Note: the PDK is modified. The flow below ran on ASAP7 with modified .lib files, in which the cells' delays, pin capacitances and power were randomly rescaled. The results are therefore not those of the original ASAP7. The other PDK files (.lef, .gds, wire RC) are unchanged.

===== src/rtl/pipe_hazard_ctrl.sv =====
// Pipeline hazard controller: memory-wait stall FSM, branch flush/recover,
// load-use (or full decode-hazard) stall and operand forwarding.
// Build option: define HAZ_FWD_EN to enable forwarding and the narrow
// load-use stall; without it, forwards stay 00 and any decode read of a
// pending E/M destination stalls.
//
// state    | meaning
// RUN      | normal flow; starts memory waits, branch flushes, hazard stalls
// MEMWAIT  | data memory busy; whole pipe held until ack or timeout
// RECOVER  | one cycle after a taken branch; execute bubble only
module pipe_hazard_ctrl #(
  parameter int WAIT_MAX = 15
) (
  input  logic       clk,
  input  logic       rst,
  input  logic [3:0] i_RA1D,
  input  logic [3:0] i_RA2D,
  input  logic [3:0] i_RA1E,
  input  logic [3:0] i_RA2E,
  input  logic [3:0] i_WA3E,
  input  logic       i_RegWriteE,
  input  logic       i_MemtoRegE,
  input  logic [3:0] i_WA3M,
  input  logic       i_RegWriteM,
  input  logic       i_MemtoRegM,
  input  logic       i_MemWriteM,
  input  logic       i_PCSrcM,
  input  logic [3:0] i_WA3W,
  input  logic       i_RegWriteW,
  input  logic       i_mem_ack,
  output logic       o_StallF,
  output logic       o_StallD,
  output logic       o_StallE,
  output logic       o_StallM,
  output logic       o_FlushD,
  output logic       o_FlushE,
  output logic [1:0] o_ForwardAE,
  output logic [1:0] o_ForwardBE,
  output logic       o_mem_req,
  output logic [1:0] o_state,
  output logic       o_timeout
);

  typedef enum logic [1:0] {
    ST_RUN     = 2'b00,
    ST_MEMWAIT = 2'b01,
    ST_RECOVER = 2'b10,
    ST_BAD     = 2'b11
  } state_t;

  // Last counter value before a wait is declared timed out.
  localparam logic [7:0] LP_CNT_LAST = 8'(WAIT_MAX - 1);

  state_t     r_state, w_state_nxt;
  logic [7:0] r_cnt, w_cnt_nxt;
  logic       r_timeout, w_timeout_set;
  logic       w_mem_access, w_dec_hazard;
  logic       w_stall_f, w_stall_d, w_stall_e, w_stall_m, w_flush_d, w_flush_e;
  logic [1:0] w_fwd_a, w_fwd_b;

  assign w_mem_access = i_MemtoRegM | i_MemWriteM;

`ifdef HAZ_FWD_EN
  // Forward select per operand; memory stage has the newer value so it wins.
  always_comb begin
    w_fwd_a = 2'b00;
    w_fwd_b = 2'b00;
    if (i_RegWriteM && (i_WA3M == i_RA1E))      w_fwd_a = 2'b10;
    else if (i_RegWriteW && (i_WA3W == i_RA1E)) w_fwd_a = 2'b01;
    if (i_RegWriteM && (i_WA3M == i_RA2E))      w_fwd_b = 2'b10;
    else if (i_RegWriteW && (i_WA3W == i_RA2E)) w_fwd_b = 2'b01;
  end

  // Only a load in E cannot be covered by forwarding.
  assign w_dec_hazard = i_MemtoRegE & i_RegWriteE &
                        ((i_WA3E == i_RA1D) | (i_WA3E == i_RA2D));
`else
  assign w_fwd_a = 2'b00;
  assign w_fwd_b = 2'b00;

  // No bypass network: any in-flight writer of a decode source must drain.
  assign w_dec_hazard = (i_RegWriteE & ((i_WA3E == i_RA1D) | (i_WA3E == i_RA2D))) |
                        (i_RegWriteM & ((i_WA3M == i_RA1D) | (i_WA3M == i_RA2D)));

  logic w_unused_nofwd;
  assign w_unused_nofwd = ^{i_RA1E, i_RA2E, i_WA3W, i_RegWriteW, i_MemtoRegE};
`endif

  // Next-state, wait counter and hazard decode.
  always_comb begin
    w_state_nxt   = r_state;
    w_cnt_nxt     = 8'd0;
    w_timeout_set = 1'b0;
    w_stall_f     = 1'b0;
    w_stall_d     = 1'b0;
    w_stall_e     = 1'b0;
    w_stall_m     = 1'b0;
    w_flush_d     = 1'b0;
    w_flush_e     = 1'b0;
    o_mem_req     = 1'b0;
    case (r_state)
      ST_RUN: begin
        o_mem_req = w_mem_access;
        if (w_mem_access && !i_mem_ack) begin
          {w_stall_f, w_stall_d, w_stall_e, w_stall_m} = 4'hF;
          w_state_nxt = ST_MEMWAIT;
        end else if (i_PCSrcM) begin
          w_flush_d   = 1'b1;
          w_flush_e   = 1'b1;
          w_state_nxt = ST_RECOVER;
        end else if (w_dec_hazard) begin
          w_stall_f = 1'b1;
          w_stall_d = 1'b1;
          w_flush_e = 1'b1;
        end
      end
      ST_MEMWAIT: begin
        o_mem_req = w_mem_access;
        if (i_mem_ack) begin
          // A branch that waited behind the access is taken now.
          if (i_PCSrcM) begin
            w_flush_d   = 1'b1;
            w_flush_e   = 1'b1;
            w_state_nxt = ST_RECOVER;
          end else begin
            w_state_nxt = ST_RUN;
          end
        end else begin
          {w_stall_f, w_stall_d, w_stall_e, w_stall_m} = 4'hF;
          if (r_cnt == LP_CNT_LAST) begin
            w_timeout_set = 1'b1;
            w_state_nxt   = ST_RUN;
          end else begin
            w_cnt_nxt = r_cnt + 8'd1;
          end
        end
      end
      ST_RECOVER: begin
        w_flush_e   = 1'b1;
        w_state_nxt = ST_RUN;
      end
      default: w_state_nxt = ST_RUN;
    endcase
  end

  // Reset silences every stall/flush/forward at once, not just next cycle.
  always_comb begin
    o_StallF    = w_stall_f & ~rst;
    o_StallD    = w_stall_d & ~rst;
    o_StallE    = w_stall_e & ~rst;
    o_StallM    = w_stall_m & ~rst;
    o_FlushD    = w_flush_d & ~rst;
    o_FlushE    = w_flush_e & ~rst;
    o_ForwardAE = rst ? 2'b00 : w_fwd_a;
    o_ForwardBE = rst ? 2'b00 : w_fwd_b;
  end

  // State, wait counter and sticky timeout registers.
  always_ff @(posedge clk) begin
    if (rst) begin
      r_state   <= ST_RUN;
      r_cnt     <= 8'd0;
      r_timeout <= 1'b0;
    end else begin
      r_state   <= w_state_nxt;
      r_cnt     <= w_cnt_nxt;
      r_timeout <= r_timeout | w_timeout_set;
    end
  end

  assign o_state   = r_state;
  assign o_timeout = r_timeout;

endmodule


===== config.mk =====
export PLATFORM = asap7
export DESIGN_NAME = pipe_hazard_ctrl
export DESIGN_NICKNAME = d
export VERILOG_FILES = /design/src/rtl/pipe_hazard_ctrl.sv
export SDC_FILE = /design/constraint.sdc
export NUM_CORES = 1
export LEC_CHECK = 0
export BUFFER_PORTS_ARGS = -buffer_cell BUFx4_ASAP7_75t_R
export CORE_ASPECT_RATIO = 0.75
export CORE_MARGIN = 1
export CORE_UTILIZATION = 40
export CORNER = TC
export DETAILED_ROUTE_END_ITERATION = 8
export MAX_ROUTING_LAYER = M5
export PLACE_DENSITY = 0.72
export REMOVE_ABC_BUFFERS = 1
export SYNTH_ARGS = -nofsm -noshare
export SYNTH_HDL_FRONTEND = slang
export SYNTH_SLANG_ARGS = --single-unit
export TC_NLDM_LIB_FILES = /design/modified/asap7sc7p5t_AO_RVT_TT_nldm_211120.lib /design/modified/asap7sc7p5t_INVBUF_RVT_TT_nldm_220122.lib /design/modified/asap7sc7p5t_OA_RVT_TT_nldm_211120.lib /design/modified/asap7sc7p5t_SIMPLE_RVT_TT_nldm_211120.lib /design/modified/asap7sc7p5t_SEQ_RVT_TT_nldm_220123.lib

===== constraint.sdc =====
# times in ps, capacitances in fF
create_clock -name clk -period 220 [get_ports clk]
set_input_delay 11 -clock clk [delete_from_list [all_inputs] [get_ports clk]]
set_output_delay 11 -clock clk [all_outputs]
set_load 0.5 [all_outputs]

===== asap7_excerpts/config.mk =====
# Some lines of asap7/config.mk
# A value set with ?= is a default, which the design's own settings replace.
export DONT_USE_CELLS          = *x1p*_ASAP7* *xp*_ASAP7*
export DONT_USE_CELLS          += SDF* ICG*
export IO_PLACER_H             ?= M4
export IO_PLACER_V             ?= M5
export MIN_ROUTING_LAYER       ?= M2
export MIN_CLK_ROUTING_LAYER   ?= M4
export MAX_ROUTING_LAYER       ?= M7

===== asap7_excerpts/tech.lef =====
# Some lines of asap7/lef/asap7_tech_1x_201209.lef
LAYER M1
  TYPE ROUTING ;
  DIRECTION VERTICAL ;
  PITCH 0.036 ;
  WIDTH 0.018 ;
END M1
LAYER M2
  TYPE ROUTING ;
  DIRECTION HORIZONTAL ;
  WIDTH 0.018 ;
  PITCH 0.045 0.036 ;
END M2
LAYER M3
  TYPE ROUTING ;
  DIRECTION VERTICAL ;
  PITCH 0.036 ;
  WIDTH 0.018 ;
END M3
LAYER M4
  TYPE ROUTING ;
  DIRECTION HORIZONTAL ;
  PITCH 0.048 ;
  WIDTH 0.024 ;
END M4
LAYER M5
  TYPE ROUTING ;
  DIRECTION VERTICAL ;
  PITCH 0.048 ;
  WIDTH 0.024 ;
END M5
LAYER M6
  TYPE ROUTING ;
  DIRECTION HORIZONTAL ;
  PITCH 0.064 ;
  WIDTH 0.032 ;
END M6
LAYER M7
  TYPE ROUTING ;
  DIRECTION VERTICAL ;
  PITCH 0.064 ;
  WIDTH 0.032 ;
  TYPE ROUTING ;
  DIRECTION VERTICAL ;
END M7
# Some lines of asap7/lef/asap7sc7p5t_28_R_1x_220121a.lef
SITE asap7sc7p5t
  CLASS CORE ;
  SIZE 0.054 BY 0.270 ;
END asap7sc7p5t

===== asap7_excerpts/setRC.tcl =====
# Some lines of asap7/setRC.tcl
# Resistance in kohm and capacitance in fF, per um of wire. Final timing uses extracted values instead.
set_layer_rc -layer M2 -resistance 4.62311E-02 -capacitance 1.84542E-01
set_layer_rc -layer M3 -resistance 3.63251E-02 -capacitance 1.53955E-01
set_layer_rc -layer M4 -resistance 2.03083E-02 -capacitance 1.89434E-01
set_layer_rc -layer M5 -resistance 1.93005E-02 -capacitance 1.71593E-01
set_layer_rc -layer M6 -resistance 1.18619E-02 -capacitance 1.76146E-01
set_layer_rc -layer M7 -resistance 1.25311E-02 -capacitance 1.47030E-01
set_wire_rc -signal -resistance 3.23151E-02 -capacitance 1.73323E-01
set_wire_rc -clock -resistance 5.13971E-02 -capacitance 1.44549E-01

===== asap7_excerpts/modified/cells.lib =====
/* Modified .lib (not the original ASAP7 values) */
/* An excerpt, not the whole library; the values are the modified ones that the flow read. It holds,
   for a selection of cell families, the type with the most total area after synthesis of the first
   run. Some cells of the worst setup path after layout of the first run are included. Delay tables
   are given for some arcs of that path, cut to the rows and columns near its slews and loads. Where
   several tables fit an arc's edges, the slowest sets its delay; tables that set no delay on this
   path are left out. Further tables are examples, with their first few index points only. All files
   have the units and conditions of the first. Other cells, attributes and tables are omitted. */
/* /design/modified/asap7sc7p5t_AO_RVT_TT_nldm_211120.lib (modified) */
library (asap7sc7p5t_AO_RVT_TT_nldm_211120) {
  delay_model : table_lookup;
  capacitive_load_unit (1,ff);
  leakage_power_unit : "1pW";
  time_unit : "1ps";
  voltage_unit : "1V";
  nom_voltage : 0.7;
  lu_table_template (delay_template_7x7_x1) {
    variable_1 : input_net_transition;
    variable_2 : total_output_net_capacitance;
  }
  cell (AO21x1_ASAP7_75t_R) {
    area : 0.08748;
    leakage_power () {
      value : 212.333;
    }
    pin (Y) {
      direction : output;
      function : "(A1 * A2) + (B)";
      timing () {
        related_pin : "A1";
        timing_sense : positive_unate;
        timing_type : combinational;
        cell_rise (delay_template_7x7_x1) {
          index_1 ("5, 10, 20");
          index_2 ("0.72, 1.44");
          values ( \
            "19.1845, 22.9499", \
            "20.4592, 24.2228", \
            "22.8008, 26.5684" \
          );
        }
      }
    }
    pin (A1) {
      direction : input;
      capacitance : 0.461501;
    }
    pin (A2) {
      direction : input;
      capacitance : 0.473117;
    }
    pin (B) {
      direction : input;
      capacitance : 0.473712;
    }
  }
}
/* /design/modified/asap7sc7p5t_INVBUF_RVT_TT_nldm_220122.lib (modified) */
library (asap7sc7p5t_INVBUF_RVT_TT_nldm_211120) {
  lu_table_template (delay_template_7x7_x1) {
    variable_1 : input_net_transition;
    variable_2 : total_output_net_capacitance;
  }
  cell (BUFx2_ASAP7_75t_R) {
    area : 0.0729;
    leakage_power () {
      value : 230.56;
    }
    pin (Y) {
      direction : output;
      function : "A";
    }
    pin (A) {
      direction : input;
      capacitance : 0.395366;
    }
  }
  cell (BUFx4_ASAP7_75t_R) {
    area : 0.10206;
    pin (Y) {
      direction : output;
      function : "A";
      timing () {
        related_pin : "A";
        timing_sense : positive_unate;
        timing_type : combinational;
        cell_fall (delay_template_7x7_x1) {
          index_1 ("5, 10");
          index_2 ("2.88, 5.76");
          values ( \
            "19.9381, 22.7093", \
            "21.1995, 23.9547" \
          );
        }
      }
    }
    pin (A) {
      direction : input;
      capacitance : 0.398676;
    }
  }
  cell (INVx1_ASAP7_75t_R) {
    area : 0.04374;
    leakage_power () {
      value : 101.806;
    }
    pin (Y) {
      direction : output;
      function : "!A";
      timing () {
        related_pin : "A";
        timing_sense : negative_unate;
        timing_type : combinational;
        cell_rise (delay_template_7x7_x1) {
          index_1 ("20, 40, 80");
          index_2 ("2.88, 5.76");
          values ( \
            "16.9317, 25.966", \
            "22.5889, 31.9695", \
            "30.9926, 43.4557" \
          );
        }
      }
    }
    pin (A) {
      direction : input;
      capacitance : 0.613729;
    }
  }
}
/* /design/modified/asap7sc7p5t_OA_RVT_TT_nldm_211120.lib (modified) */
library (asap7sc7p5t_OA_RVT_TT_nldm_211120) {
  lu_table_template (delay_template_7x7_x1) {
    variable_1 : input_net_transition;
    variable_2 : total_output_net_capacitance;
  }
  cell (OA211x2_ASAP7_75t_R) {
    area : 0.11664;
    pin (Y) {
      direction : output;
      function : "(A1 * B * C) + (A2 * B * C)";
      timing () {
        related_pin : "B";
        timing_sense : positive_unate;
        timing_type : combinational;
        when : "(A1 * A2 * C)";
        cell_fall (delay_template_7x7_x1) {
          index_1 ("5, 10, 20");
          index_2 ("1.44, 2.88");
          values ( \
            "28.4229, 31.6703", \
            "29.8367, 33.1113", \
            "32.51, 35.7688" \
          );
        }
      }
    }
    pin (A1) {
      direction : input;
      capacitance : 0.517378;
    }
    pin (A2) {
      direction : input;
      capacitance : 0.547922;
    }
    pin (B) {
      direction : input;
      capacitance : 0.417441;
    }
    pin (C) {
      direction : input;
      capacitance : 0.428721;
    }
  }
  cell (OA21x2_ASAP7_75t_R) {
    area : 0.10206;
    leakage_power () {
      value : 417.882;
    }
    pin (Y) {
      direction : output;
      function : "(A1 * B) + (A2 * B)";
      timing () {
        related_pin : "B";
        timing_sense : positive_unate;
        timing_type : combinational;
        when : "(A1 * !A2)";
        cell_rise (delay_template_7x7_x1) {
          index_1 ("20, 40");
          index_2 ("1.44, 2.88");
          values ( \
            "20.4382, 23.411", \
            "23.7291, 26.738" \
          );
        }
      }
    }
    pin (A1) {
      direction : input;
      capacitance : 0.587965;
    }
    pin (A2) {
      direction : input;
      capacitance : 0.619984;
    }
    pin (B) {
      direction : input;
      capacitance : 0.607013;
    }
  }
  cell (OAI22x1_ASAP7_75t_R) {
    area : 0.1458;
    pin (Y) {
      direction : output;
      function : "(!A1 * !A2) + (!B1 * !B2)";
      timing () {
        related_pin : "A2";
        timing_sense : negative_unate;
        timing_type : combinational;
        when : "(!A1 * B1 * !B2)";
        cell_fall (delay_template_7x7_x1) {
          index_1 ("5, 10");
          index_2 ("0.72, 1.44");
          values ( \
            "7.22359, 8.95358", \
            "8.45875, 10.1874" \
          );
        }
      }
    }
    pin (A1) {
      direction : input;
      capacitance : 1.13449;
    }
    pin (A2) {
      direction : input;
      capacitance : 1.28069;
    }
    pin (B1) {
      direction : input;
      capacitance : 1.03747;
    }
    pin (B2) {
      direction : input;
      capacitance : 1.1891;
    }
  }
}
/* /design/modified/asap7sc7p5t_SIMPLE_RVT_TT_nldm_211120.lib (modified) */
library (asap7sc7p5t_SIMPLE_RVT_TT_nldm_211120) {
  lu_table_template (delay_template_7x7_x1) {
    variable_1 : input_net_transition;
    variable_2 : total_output_net_capacitance;
  }
  power_lut_template (power_template_7x7_x1) {
    variable_1 : input_transition_time;
    variable_2 : total_output_net_capacitance;
  }
  cell (AND3x1_ASAP7_75t_R) {
    area : 0.08748;
    leakage_power () {
      value : 130.988;
    }
    pin (Y) {
      direction : output;
      function : "(A * B * C)";
      timing () {
        related_pin : "A";
        timing_sense : positive_unate;
        timing_type : combinational;
        cell_rise (delay_template_7x7_x1) {
          index_1 ("5, 10");
          index_2 ("0.72, 1.44, 2.88");
          values ( \
            "16.6464, 19.5211, 24.4372", \
            "17.6312, 20.5418, 25.4015" \
          );
        }
      }
      internal_power () {
        related_pin : "C";
        rise_power (power_template_7x7_x1) {
          index_1 ("5, 10");
          index_2 ("0.72, 1.44");
          values ( \
            "0.108649, 0.113389", \
            "0.105076, 0.109599" \
          );
        }
      }
    }
    pin (A) {
      direction : input;
      capacitance : 0.560267;
    }
    pin (B) {
      direction : input;
      capacitance : 0.525364;
    }
    pin (C) {
      direction : input;
      capacitance : 0.524675;
    }
  }
  cell (NAND2x1_ASAP7_75t_R) {
    area : 0.08748;
    leakage_power () {
      value : 166.961;
    }
    pin (Y) {
      direction : output;
      function : "(!A) + (!B)";
      timing () {
        related_pin : "A";
        timing_sense : negative_unate;
        timing_type : combinational;
        cell_rise (delay_template_7x7_x1) {
          index_1 ("5, 10, 20");
          index_2 ("0.72, 1.44, 2.88");
          values ( \
            "14.5279, 18.6778, 26.7719", \
            "16.9295, 21.2156, 29.2827", \
            "22.051, 26.2563, 34.4233" \
          );
        }
      }
    }
    pin (A) {
      direction : input;
      capacitance : 0.802048;
    }
    pin (B) {
      direction : input;
      capacitance : 0.802168;
    }
  }
  cell (NOR2x1_ASAP7_75t_R) {
    area : 0.08748;
    leakage_power () {
      value : 203.516;
    }
    pin (Y) {
      direction : output;
      function : "(!A * !B)";
      timing () {
        related_pin : "A";
        timing_sense : negative_unate;
        timing_type : combinational;
        cell_rise (delay_template_7x7_x1) {
          index_1 ("5, 10");
          index_2 ("0.72, 1.44");
          values ( \
            "7.02708, 9.15136", \
            "8.16553, 10.3066" \
          );
        }
      }
    }
    pin (A) {
      direction : input;
      capacitance : 0.75102;
    }
    pin (B) {
      direction : input;
      capacitance : 0.762885;
    }
  }
  cell (OR4x1_ASAP7_75t_R) {
    area : 0.10206;
    leakage_power () {
      value : 222.067;
    }
    pin (Y) {
      direction : output;
      function : "(A) + (B) + (C) + (D)";
      timing () {
        related_pin : "A";
        timing_sense : positive_unate;
        timing_type : combinational;
        cell_rise (delay_template_7x7_x1) {
          index_1 ("5, 10, 20");
          index_2 ("0.72, 1.44");
          values ( \
            "10.7972, 13.2498", \
            "12.1531, 14.5941", \
            "14.485, 16.9274" \
          );
        }
      }
    }
    pin (A) {
      direction : input;
      capacitance : 0.61406;
    }
    pin (B) {
      direction : input;
      capacitance : 0.568411;
    }
    pin (C) {
      direction : input;
      capacitance : 0.56421;
    }
    pin (D) {
      direction : input;
      capacitance : 0.584249;
    }
  }
  cell (TIELOx1_ASAP7_75t_R) {
    area : 0.04374;
    leakage_power () {
      value : 3.72508;
    }
    pin (L) {
      direction : output;
      function : "0";
    }
  }
  cell (XOR2x2_ASAP7_75t_R) {
    area : 0.16038;
    leakage_power () {
      value : 567.129;
    }
    pin (Y) {
      direction : output;
      function : "(A * !B) + (!A * B)";
      timing () {
        related_pin : "A";
        timing_sense : positive_unate;
        timing_type : combinational;
        when : "!B";
        cell_rise (delay_template_7x7_x1) {
          index_1 ("5, 10");
          index_2 ("1.44, 2.88, 5.76");
          values ( \
            "30.2365, 35.3645, 44.153", \
            "31.8199, 36.9444, 45.7327" \
          );
        }
      }
      internal_power () {
        related_pin : "B";
        when : "!A";
        rise_power (power_template_7x7_x1) {
          index_1 ("5, 10");
          index_2 ("1.44, 2.88, 5.76");
          values ( \
            "0.144583, 0.149105, 0.154885", \
            "0.142537, 0.147308, 0.153169" \
          );
        }
      }
    }
    pin (A) {
      direction : input;
      capacitance : 0.635378;
    }
    pin (B) {
      direction : input;
      capacitance : 0.670701;
    }
  }
}
/* /design/modified/asap7sc7p5t_SEQ_RVT_TT_nldm_220123.lib (modified) */
library (asap7sc7p5t_SEQ_RVT_TT_nldm_220123) {
  lu_table_template (delay_template_7x7) {
    variable_1 : input_net_transition;
    variable_2 : total_output_net_capacitance;
  }
  power_lut_template (passive_power_template_7x1) {
    variable_1 : input_transition_time;
  }
  cell (DFFHQNx1_ASAP7_75t_R) {
    area : 0.2916;
    leakage_power () {
      value : 466.366;
    }
    pin (QN) {
      direction : output;
      function : "IQN";
      timing () {
        related_pin : "CLK";
        timing_sense : non_unate;
        timing_type : rising_edge;
        cell_fall (delay_template_7x7) {
          index_1 ("10, 20");
          index_2 ("2.88, 5.76");
          values ( \
            "58.8626, 70.9165", \
            "62.0357, 74.0926" \
          );
        }
      }
    }
    pin (CLK) {
      direction : input;
      capacitance : 0.408273;
      internal_power () {
        when : "(!D * !QN)";
        fall_power (passive_power_template_7x1) {
          index_1 ("5, 10, 20");
          values ( \
            "0.642697, 0.638854, 0.632247" \
          );
        }
      }
    }
    pin (D) {
      direction : input;
      capacitance : 0.480587;
    }
    ff (IQN,IQNN) {
      clocked_on : "CLK";
      next_state : "!D";
    }
  }
}

(results with the modified .lib)
# Use of the excerpt's cells after synthesis of the first run

Instances and area:

| library cell     | count | area (sq um) |
|---|---|---|
| DFFHQNx1         | 11    | 3.208 |
| XOR2x2           | 10    | 1.604 |
| AND3x1           | 9     | 0.787 |
| BUFx2            | 8     | 0.583 |
| NAND2x1          | 6     | 0.525 |
| OR4x1            | 5     | 0.510 |
| AO21x1           | 4     | 0.350 |
| INVx1            | 7     | 0.306 |
| OA21x2           | 3     | 0.306 |
| NOR2x1           | 2     | 0.175 |
| OAI22x1          | 1     | 0.146 |
| OA211x2          | 1     | 0.117 |
| TIELOx1          | 1     | 0.044 |
| other types (10) | 23    | 2.843 |
| all cells        | 91    | 11.504 |

# Worst setup path after layout of the first run, arc by arc

With extracted wires. A load is pins plus wire; the timer also models wire resistance, so a delay can differ from the table's value at that load.

Path kind: reg-to-output
Clock arrival at the launching flip-flop: 28.7 ps

Arc by arc:

| library cell | pins      | transitions  | wire delay to the input (ps) | input transition (ps) | fanout | load (fF) | arc delay (ps) |
|---|---|---|---|---|---|---|---|
| DFFHQNx1     | CLK -> QN | rise -> fall | 0.0                          | 14.8                  | 7      | 4.67      | 67.7 |
| INVx1        | A -> Y    | fall -> rise | 0.3                          | 47.4                  | 4      | 3.17      | 25.0 |
| OA21x2       | B -> Y    | rise -> rise | 0.2                          | 30.8                  | 1      | 1.35      | 22.0 |
| OAI22x1      | A2 -> Y   | rise -> fall | 0.1                          | 9.7                   | 1      | 0.50      | 7.9 |
| OA211x2      | B -> Y    | fall -> fall | 0.1                          | 11.2                  | 1      | 0.42      | 27.8 |
| BUFx4        | A -> Y    | fall -> fall | 0.0                          | 9.8                   | 1      | 0.73      | 19.1 |

Arrival time: 198.9 ps
Required time: 209.0 ps
Setup slack: 10.1 ps

(results with the modified .lib)
==> run metrics, run 1 <==
chip width 8.19 um; DRC 0; Wirelength per Cell 1.52 um; crit path launch type register; synthesized instance count 91; setup ws final approximately 10 ps; share of cells above drive strength 1 55.7%; Nets 170; H-tree levels 1; post-route antenna net violation count 0; fillers 152; final hold violation count 0; Inserted Clock Buffers 3; router iterations before antenna repair 2; measured slew at the worst slew-check pin 52.5 ps; worst hold path startpoint rst; dominant cell type by area after synthesis DFFHQNx1; PwrDens 8280 mW/mm^2; adder-cell share of the synthesized area 0%; worst flop-to-flop path startpoint r_cnt[0]; DR vias 912; vias in the first global route ~900; vias per cell 5.60; first-pass GRT wire length 408 um; core box area 26.6 um^2; FMAX around 4800 MHz; WL final ~250 um; Synth area leaders DFFHQNx1 28%, XOR2x2 14%, XNOR2x2 11%; Worst Path Arrival 199 ps; fin crit share 95.4%; TNS Setup 0 ps; max_cap viols 0; post-synthesis sequential area ratio between 20 and 30%; crit end category output port; Resize count post-CTS 0; clock tree buffer depth 2; final setup violation count 0; post-synthesis compound-gate area fraction roughly 10%; status finished clean; n_diodes 0; final HPWL from detailed placement roughly 220 um; initial core utilization 43.3%; pin count of the biggest net entering global routing 9; # Post-CTS Setup Buffers 0; xor/xnor share of the synthesized area 25.1%; RSZ-0062 raised after global routing no; simple-gate share of the synthesized area between 20% and 30%; CTS tree done; WS Path Type register to output port; clk slew on worst S/H paths around 15 ps; Tmin final 210 ps; Clock Skews 1.71 ps; FP Rows 16; GR Overflow Total 0; Yosys top cell area share approximately 28%; commonest non-fill, non-tap cells in the layout 33 x BUFx4, 11 x DFFHQNx1, 10 x XOR2x2, 9 x AND3x1, 8 x XNOR2x2; post-route total power around 0.13 mW; largest family of logic cells by synthesized area simple AND/OR/NAND/NOR gates; Synth cell types 23; LEAKAGE 29.2 nW; Root Buffer BUFx2; Worst Path Required around 210 ps; IO Pins 52; Slew Limit Fails 0; peak supply drop about 2.3 mV; Clk Latency, worst-skew pair 29 ps; Yosys warning total 1; Slew headroom 83.6%; Worst Setup SP o_state[0]; Avg Inst Size Synth 0.126 um^2; all-layer global routing usage 8.09%; min-delay worst type input pin to register; area grow syn2layout 41.2%; Place WS ~17 ps; Die ar. around 54 um^2; synthesized area 11.5 um^2; TritonCTS Sinks 11; commonest non-fill, non-tap cell in the layout BUFx4; die height 6.64 um; crit-path max FO 7; GPL Wtd Cong approximately 0.51; first-iteration detailed-routing DRC count 13; #FFs+latches synth 11; port bufs 33
-- worst paths after layout --
check,end,slack [ps],depth (start not counted)
worst max-delay path,o_FlushE,10,5
worst min-delay path,o_timeout,4,3
worst min register to register,o_timeout,53,1
worst max register to register,r_cnt[7],13,5
-- critical path, cell delays in order (launching register included) --
cell	delay [ps]
DFFHQNx1	68
INVx1	25
OA21x2	22
OAI22x1	8
OA211x2	28
BUFx4	19
-- through the flow --
| stage | instances | hold WS (ps) | util, % | cell area (um^2) |
|---|---|---|---|---|
| 2_1_floorplan | 85 | 6.49 | - | 10.9 |
| 3_3_place_gp | 157 | 25.5 | 59.5 | 15.8 |
| 3_5_place_dp | 157 | 26.0 | 59.5 | 15.8 |
| 4_1_cts | 163 | 3.13 | 61.1 | 16.2 |
| 5_1_grt | 163 | 1.77 | 61.1 | 16.2 |
| 6_report | 163 | 4.01 | 61.1 | 16.2 |
-- Yosys cell counts, drive strengths merged --
| master | instances |
|---|---|
| OR4 | 5 |
| OR2 | 1 |
| OAI22 | 1 |
| AND2 | 4 |
| TIELO | 1 |
| NOR2 | 2 |
| AOI21 | 1 |
| OR3 | 3 |
| XOR2 | 10 |
| AND5 | 1 |
| AO21 | 4 |
| AND3 | 9 |
| AND4 | 3 |
| NAND2 | 6 |
| INV | 7 |
| OAI21 | 1 |
| XNOR2 | 8 |
| BUF | 9 |
| OA21 | 3 |
| OA211 | 1 |
| DFFHQN | 11 |
-- area by class of cell --
cell class                      count  area (um^2)  share of cell area, %
Clock inverter                      1       0.0583                  0.359
Timing Repair Buffer               42         4.13                   25.4
Tie cell                            4        0.175                   1.08
Sequential cell                    11         3.21                   19.7
Tap cell                           32        0.933                   5.75
Clock buffer                        3        0.219                   1.35
Inverter                            7        0.306                   1.89
Multi-Input combinational cell     63         7.22                   44.4
-- kinds of logic after synthesis --
kind of cell / Yosys count
AND/OR/NAND/NOR: 34
XOR/XNOR: 18
buffers and inverters: 16
AO/OA/AOI/OAI: 11
flip-flops: 11
other: 1
-- per-layer routing --
| layer | wire length, um | vias to the layer above | share of wire, % | GRT usage [%] |
|---|---|---|---|---|
| M2 | 106 | 457 | 43 | 13.3 |
| M7 | 0 | - | 0 | - |
| M4 | 19 | 26 | 7.7 | 2.21 |
| M3 | 100 | 54 | 40 | 10.6 |
| M1 | - | 375 | - | - |
| M5 | 22 | 0 | 8.9 | 4.67 |
| M6 | 0 | 0 | 0 | - |
-- state kept, by name (all words and copies together), names as in the netlist --
register and flops:
o_timeout 1, r_cnt 8, o_state 2
-- repair_timing --
| item | 4_1_cts | 5_1_grt |
|---|---|---|
| hold buffers | 2 | 0 |
| hold endpoints to repair | 2 | 0 |
| endpoints found under the setup margin | 0 | 0 |
-- power by group --
part | total (mW) | switching [mW] | internal, mW | leakage (nW)
combinational | 0.0371 | 0.0132 | 0.0238 | 23.9
sequential | 0.0684 | 0.000822 | 0.0676 | 4.91
clock | 0.0290 | 0.0182 | 0.0108 | 0.448
total | 0.134 | 0.0322 | 0.102 | 29.2
(Power assumes the default switching activity.)
==> inputs of run 2 (changes only) <==
Settings changed: REMOVE_ABC_BUFFERS 1 to unset.
(results with the modified .lib)
==> run metrics, run 2 (synthesized netlist as in run 1, its figures left out) <==
LEAKAGE between 20 and 30 nW; WL M3 between 90 and 100 um; TritonCTS Sinks 11; fin crit share 95.3%; DR vias 892; router iterations before antenna repair 2; die height 6.64 um; PwrDens 8260 mW/mm^2; crit path max-delay cell type DFFHQNx1; worst hold path startpoint rst; FMAX 4770 MHz; Largest Register r_cnt; WL final between 200 and 250 um; Post-Place Cell Area 15.8 um^2; final hold violation count 0; CTS tree done; Worst Path Required 209 ps; WS Path Type register to output port; hold slack between 3 and 4 ps; first-iteration detailed-routing DRC count 1; Worst Path Arrival 199 ps; final HPWL from detailed placement between 200 and 250 um; n_diodes 0; post-route antenna net violation count 0; core box area between 20 and 30 um^2; commonest non-fill, non-tap cells in the layout 33 x BUFx4, 11 x DFFHQNx1, 10 x XOR2x2, 9 x AND3x1, 8 x XNOR2x2; crit end category output port; commonest non-fill, non-tap cell in the layout BUFx4; max_cap viols 0; share of cells above drive strength 1 55.7%; clock tree buffer depth 2; crit-path max FO 7; Inserted Clock Buffers 3; chip width 8.19 um; Largest stage delay, worst path approximately 68 ps; Die ar. 54.4 um^2; M4 wire length 28 um; Tmin final ~210 ps; Routed M2 length 88 um; Worst Setup SP o_state[0]; initial core utilization 43.3%; FP Rows 16; vias per cell 5.47; top sig layer M5; area grow syn2layout 41.2%; critical-path cell list INVx1, OA21x2, OAI22x1, OA211x2, BUFx4; Clk Latency, worst-skew pair just under 30 ps; Wirelength per Cell around 1.4 um; worst flop-to-flop path startpoint r_cnt[0]; Root Buffer BUFx2; measured slew at the worst slew-check pin 53.0 ps; Nets 170; Post-Layout Inst Area 16.2 um^2; Resize count post-CTS 0; vias in the first global route 929; Slew Limit Fails 0; first-pass GRT wire length 395 um; peak supply drop about 1.9 mV; min-delay worst type input pin to register; H-tree levels 1; Place WS 16.4 ps; all-layer global routing usage 7.41%; post-route total power around 0.13 mW; IO Pins 52; Slew headroom 83.4%; Largest register FFs 8; RSZ-0062 raised after global routing no; GR Overflow Total 0; port bufs 33; clk slew on worst S/H paths approximately 16 ps; crit path launch type register; final setup violation count 0; pin count of the biggest net entering global routing 9; Clock Skews 2.42 ps; DRC 0; GPL Wtd Cong 0.516; setup ws final 10.3 ps; status finished clean; TNS Setup 0 ps
run 2: report_power, final:
group          leakage, nW  switching (mW)  internal (mW)  total, mW
combinational         23.9          0.0129         0.0238     0.0367
sequential            4.91        0.000815         0.0675     0.0684
clock                0.448          0.0182         0.0108     0.0290
total                 29.2          0.0319          0.102      0.134
run 2: layout make-up:
cell class                 count  area (um^2)
clock inverter                 1       0.0583
fill                         156         10.4
timing repair buffer          42         4.13
inverter                       7        0.306
tie                            4        0.175
tap                           32        0.933
multi-input combinational     63         7.22
clock buffer                   3        0.219
sequential                    11         3.21
run 2: through the flow:
step                util (%)  std cells
detailed placement      59.5        157
finish                  61.1        163
global route            61.1        163
global placement        59.5        157
CTS                     61.1        163
floorplan                  -         94
run 2: final timing paths:
kind / endpoint / slack [ps] / depth (start not counted)
setup / recovery: o_FlushE / 10 / 5
hold / removal: o_timeout / 4 / 3
setup reg to reg: r_cnt[7] / 13 / 5
hold reg to reg: o_timeout / 54 / 1
run 2: per-layer routing:
layer / GRT usage, % / vias up
M3: 10.2 / 60
M4: 2.59 / 22
M6: - / 0
M1: - / 375
M5: 3.26 / 0
M2: 12.0 / 435
M7: - / -
run 2: worst max-delay path, delay by kind of cell (launching register included):
| family | cells | cell delay [ps] |
|---|---|---|
| compound gates | 3 | 58 |
| buf+inv | 2 | 44 |
| flops | 1 | 68 |
run 2: repair_timing:
item,in CTS,in global routing
setup buffers,0,0
setup endpoints to repair,0,0
hold buffers,2,0
hold endpoints to repair,2,0
==> inputs of run 3 (changes only) <==
Settings changed: BUFFER_PORTS_ARGS -buffer_cell BUFx4_ASAP7_75t_R to -buffer_cell BUFx2_ASAP7_75t_R.
(results with the modified .lib)
==> run metrics, run 3 (synthesized netlist as in run 1, its figures left out) <==
GR Overflow Total 0; clock tree buffer depth 2; TritonCTS Sinks 11; hold buffers post-CTS 3; Largest register FFs 8; post-route antenna net violation count 0; final setup violation count 0; FP Rows 16; max_cap viols 0; multi-input logic area 7.22 um^2; final HPWL from detailed placement 193 um; DRC 0; crit path launch type register; WL M3 89 um; chip width roughly 8.2 um; DR vias 889; all-layer global routing usage 6.98%; Clk Latency, worst-skew pair 29 ps; fin crit share between 90% and 100%; commonest non-fill, non-tap cells in the layout 39 x BUFx2, 11 x DFFHQNx1, 10 x XOR2x2, 9 x AND3x1, 8 x XNOR2x2; top sig layer M5; CTS tree done; first-iteration detailed-routing DRC count 2; port bufs 33; Reg area 3.21 um^2; final hold violation count 0; share of cells above drive strength 1 56.1%; Root Buffer BUFx2; RSZ-0062 raised after global routing no; first-pass GRT wire length 372 um; clk slew on worst S/H paths 16 ps; area grow syn2layout 33.5%; crit end category register; GPL Wtd Cong about 0.53; commonest non-fill, non-tap cell in the layout BUFx2; Worst Path Required about 240 ps; status finished clean; H-tree levels 1; min-delay worst type input pin to register; n_diodes 0; measured slew at the worst slew-check pin 54.8 ps; WS Path Type register to register; Tmin final 207 ps; hold slack roughly 4 ps; FMAX roughly 4800 MHz; pin count of the biggest net entering global routing 9; Slew Limit Fails 0; Routed M2 length 94 um; initial core utilization 43.3%; peak supply drop about 2.0 mV; LEAKAGE 26.1 nW; Nets 171; Worst Path Arrival 227 ps; fillers 135; crit-path max FO 3; Largest Register r_cnt; Slew headroom between 80% and 90%; PwrDens roughly 8500 mW/mm^2; WL final 222 um; Resize count post-CTS 0; Die ar. 54.4 um^2; # Post-CTS Setup Buffers 0; vias per cell 5.42; Wirelength per Cell 1.35 um; TNS Setup 0 ps; vias in the first global route 891; die height 6.64 um; core box area 26.6 um^2; Inserted Clock Buffers 3; M4 wire length 23 um; IO Pins 52; Clock Skews 2.27 ps; router iterations before antenna repair 2
## run 3: cell count changes in the layout (fill, tap and decap cells not counted)
cell,delta
BUFx4,-33
BUFx2,+34
## run 3: layout make-up
cell class / count / area share (%)
clock buffers: 3 / 1.42
clock inverters: 1 / 0.380
inverters: 7 / 1.99
multi-input cells: 63 / 47.0
flip-flops and latches: 11 / 20.9
well taps: 32 / 6.08
tie cells: 4 / 1.14
repair buffers: 43 / 21.1
## run 3: routing by layer
| layer | GRT usage [%] | vias up |
|---|---|---|
| M1 | - | 377 |
| M2 | 12.4 | 428 |
| M3 | 9.21 | 64 |
| M4 | 2.13 | 20 |
| M5 | 2.67 | 0 |
| M6 | - | 0 |
| M7 | - | - |
## run 3: worst max-delay path: stages, from the launching register on
cell,delay (ps)
DFFHQNx1,56
OR4x1,32
OR2x2,22
OR3x1,26
XOR2x2,47
AND2x4,14
## run 3: power breakdown
group          switching, mW  internal [mW]  leakage (nW)
combinational         0.0131         0.0197          20.8
clock                 0.0177         0.0108         0.448
sequential          0.000841         0.0676          4.91
total                 0.0316         0.0981          26.1
## run 3: path summary, 6_finish.rpt
kind,cells after the start,slack [ps],to,from
worst max-delay path,5,13,r_cnt[7],r_cnt[0]
worst max register to register,5,13,r_cnt[7],r_cnt[0]
worst min register to register,1,53,o_timeout,o_timeout
worst min-delay path,3,4,o_timeout,i_mem_ack
## run 3: per-stage QoR
step | power [mW] | setup slack (ps) | instances | utilization (%) | instance area [um^2]
2_1_floorplan | 0.0927 | 2.86 | 94 | - | 11.6
3_3_place_gp | 0.102 | 17.0 | 157 | 55.9 | 14.9
3_5_place_dp | 0.102 | 17.7 | 157 | 55.9 | 14.9
4_1_cts | 0.130 | 13.2 | 164 | 57.7 | 15.4
5_1_grt | 0.134 | 6.21 | 164 | 57.7 | 15.4
6_report | 0.130 | 13.4 | 164 | 57.7 | 15.4
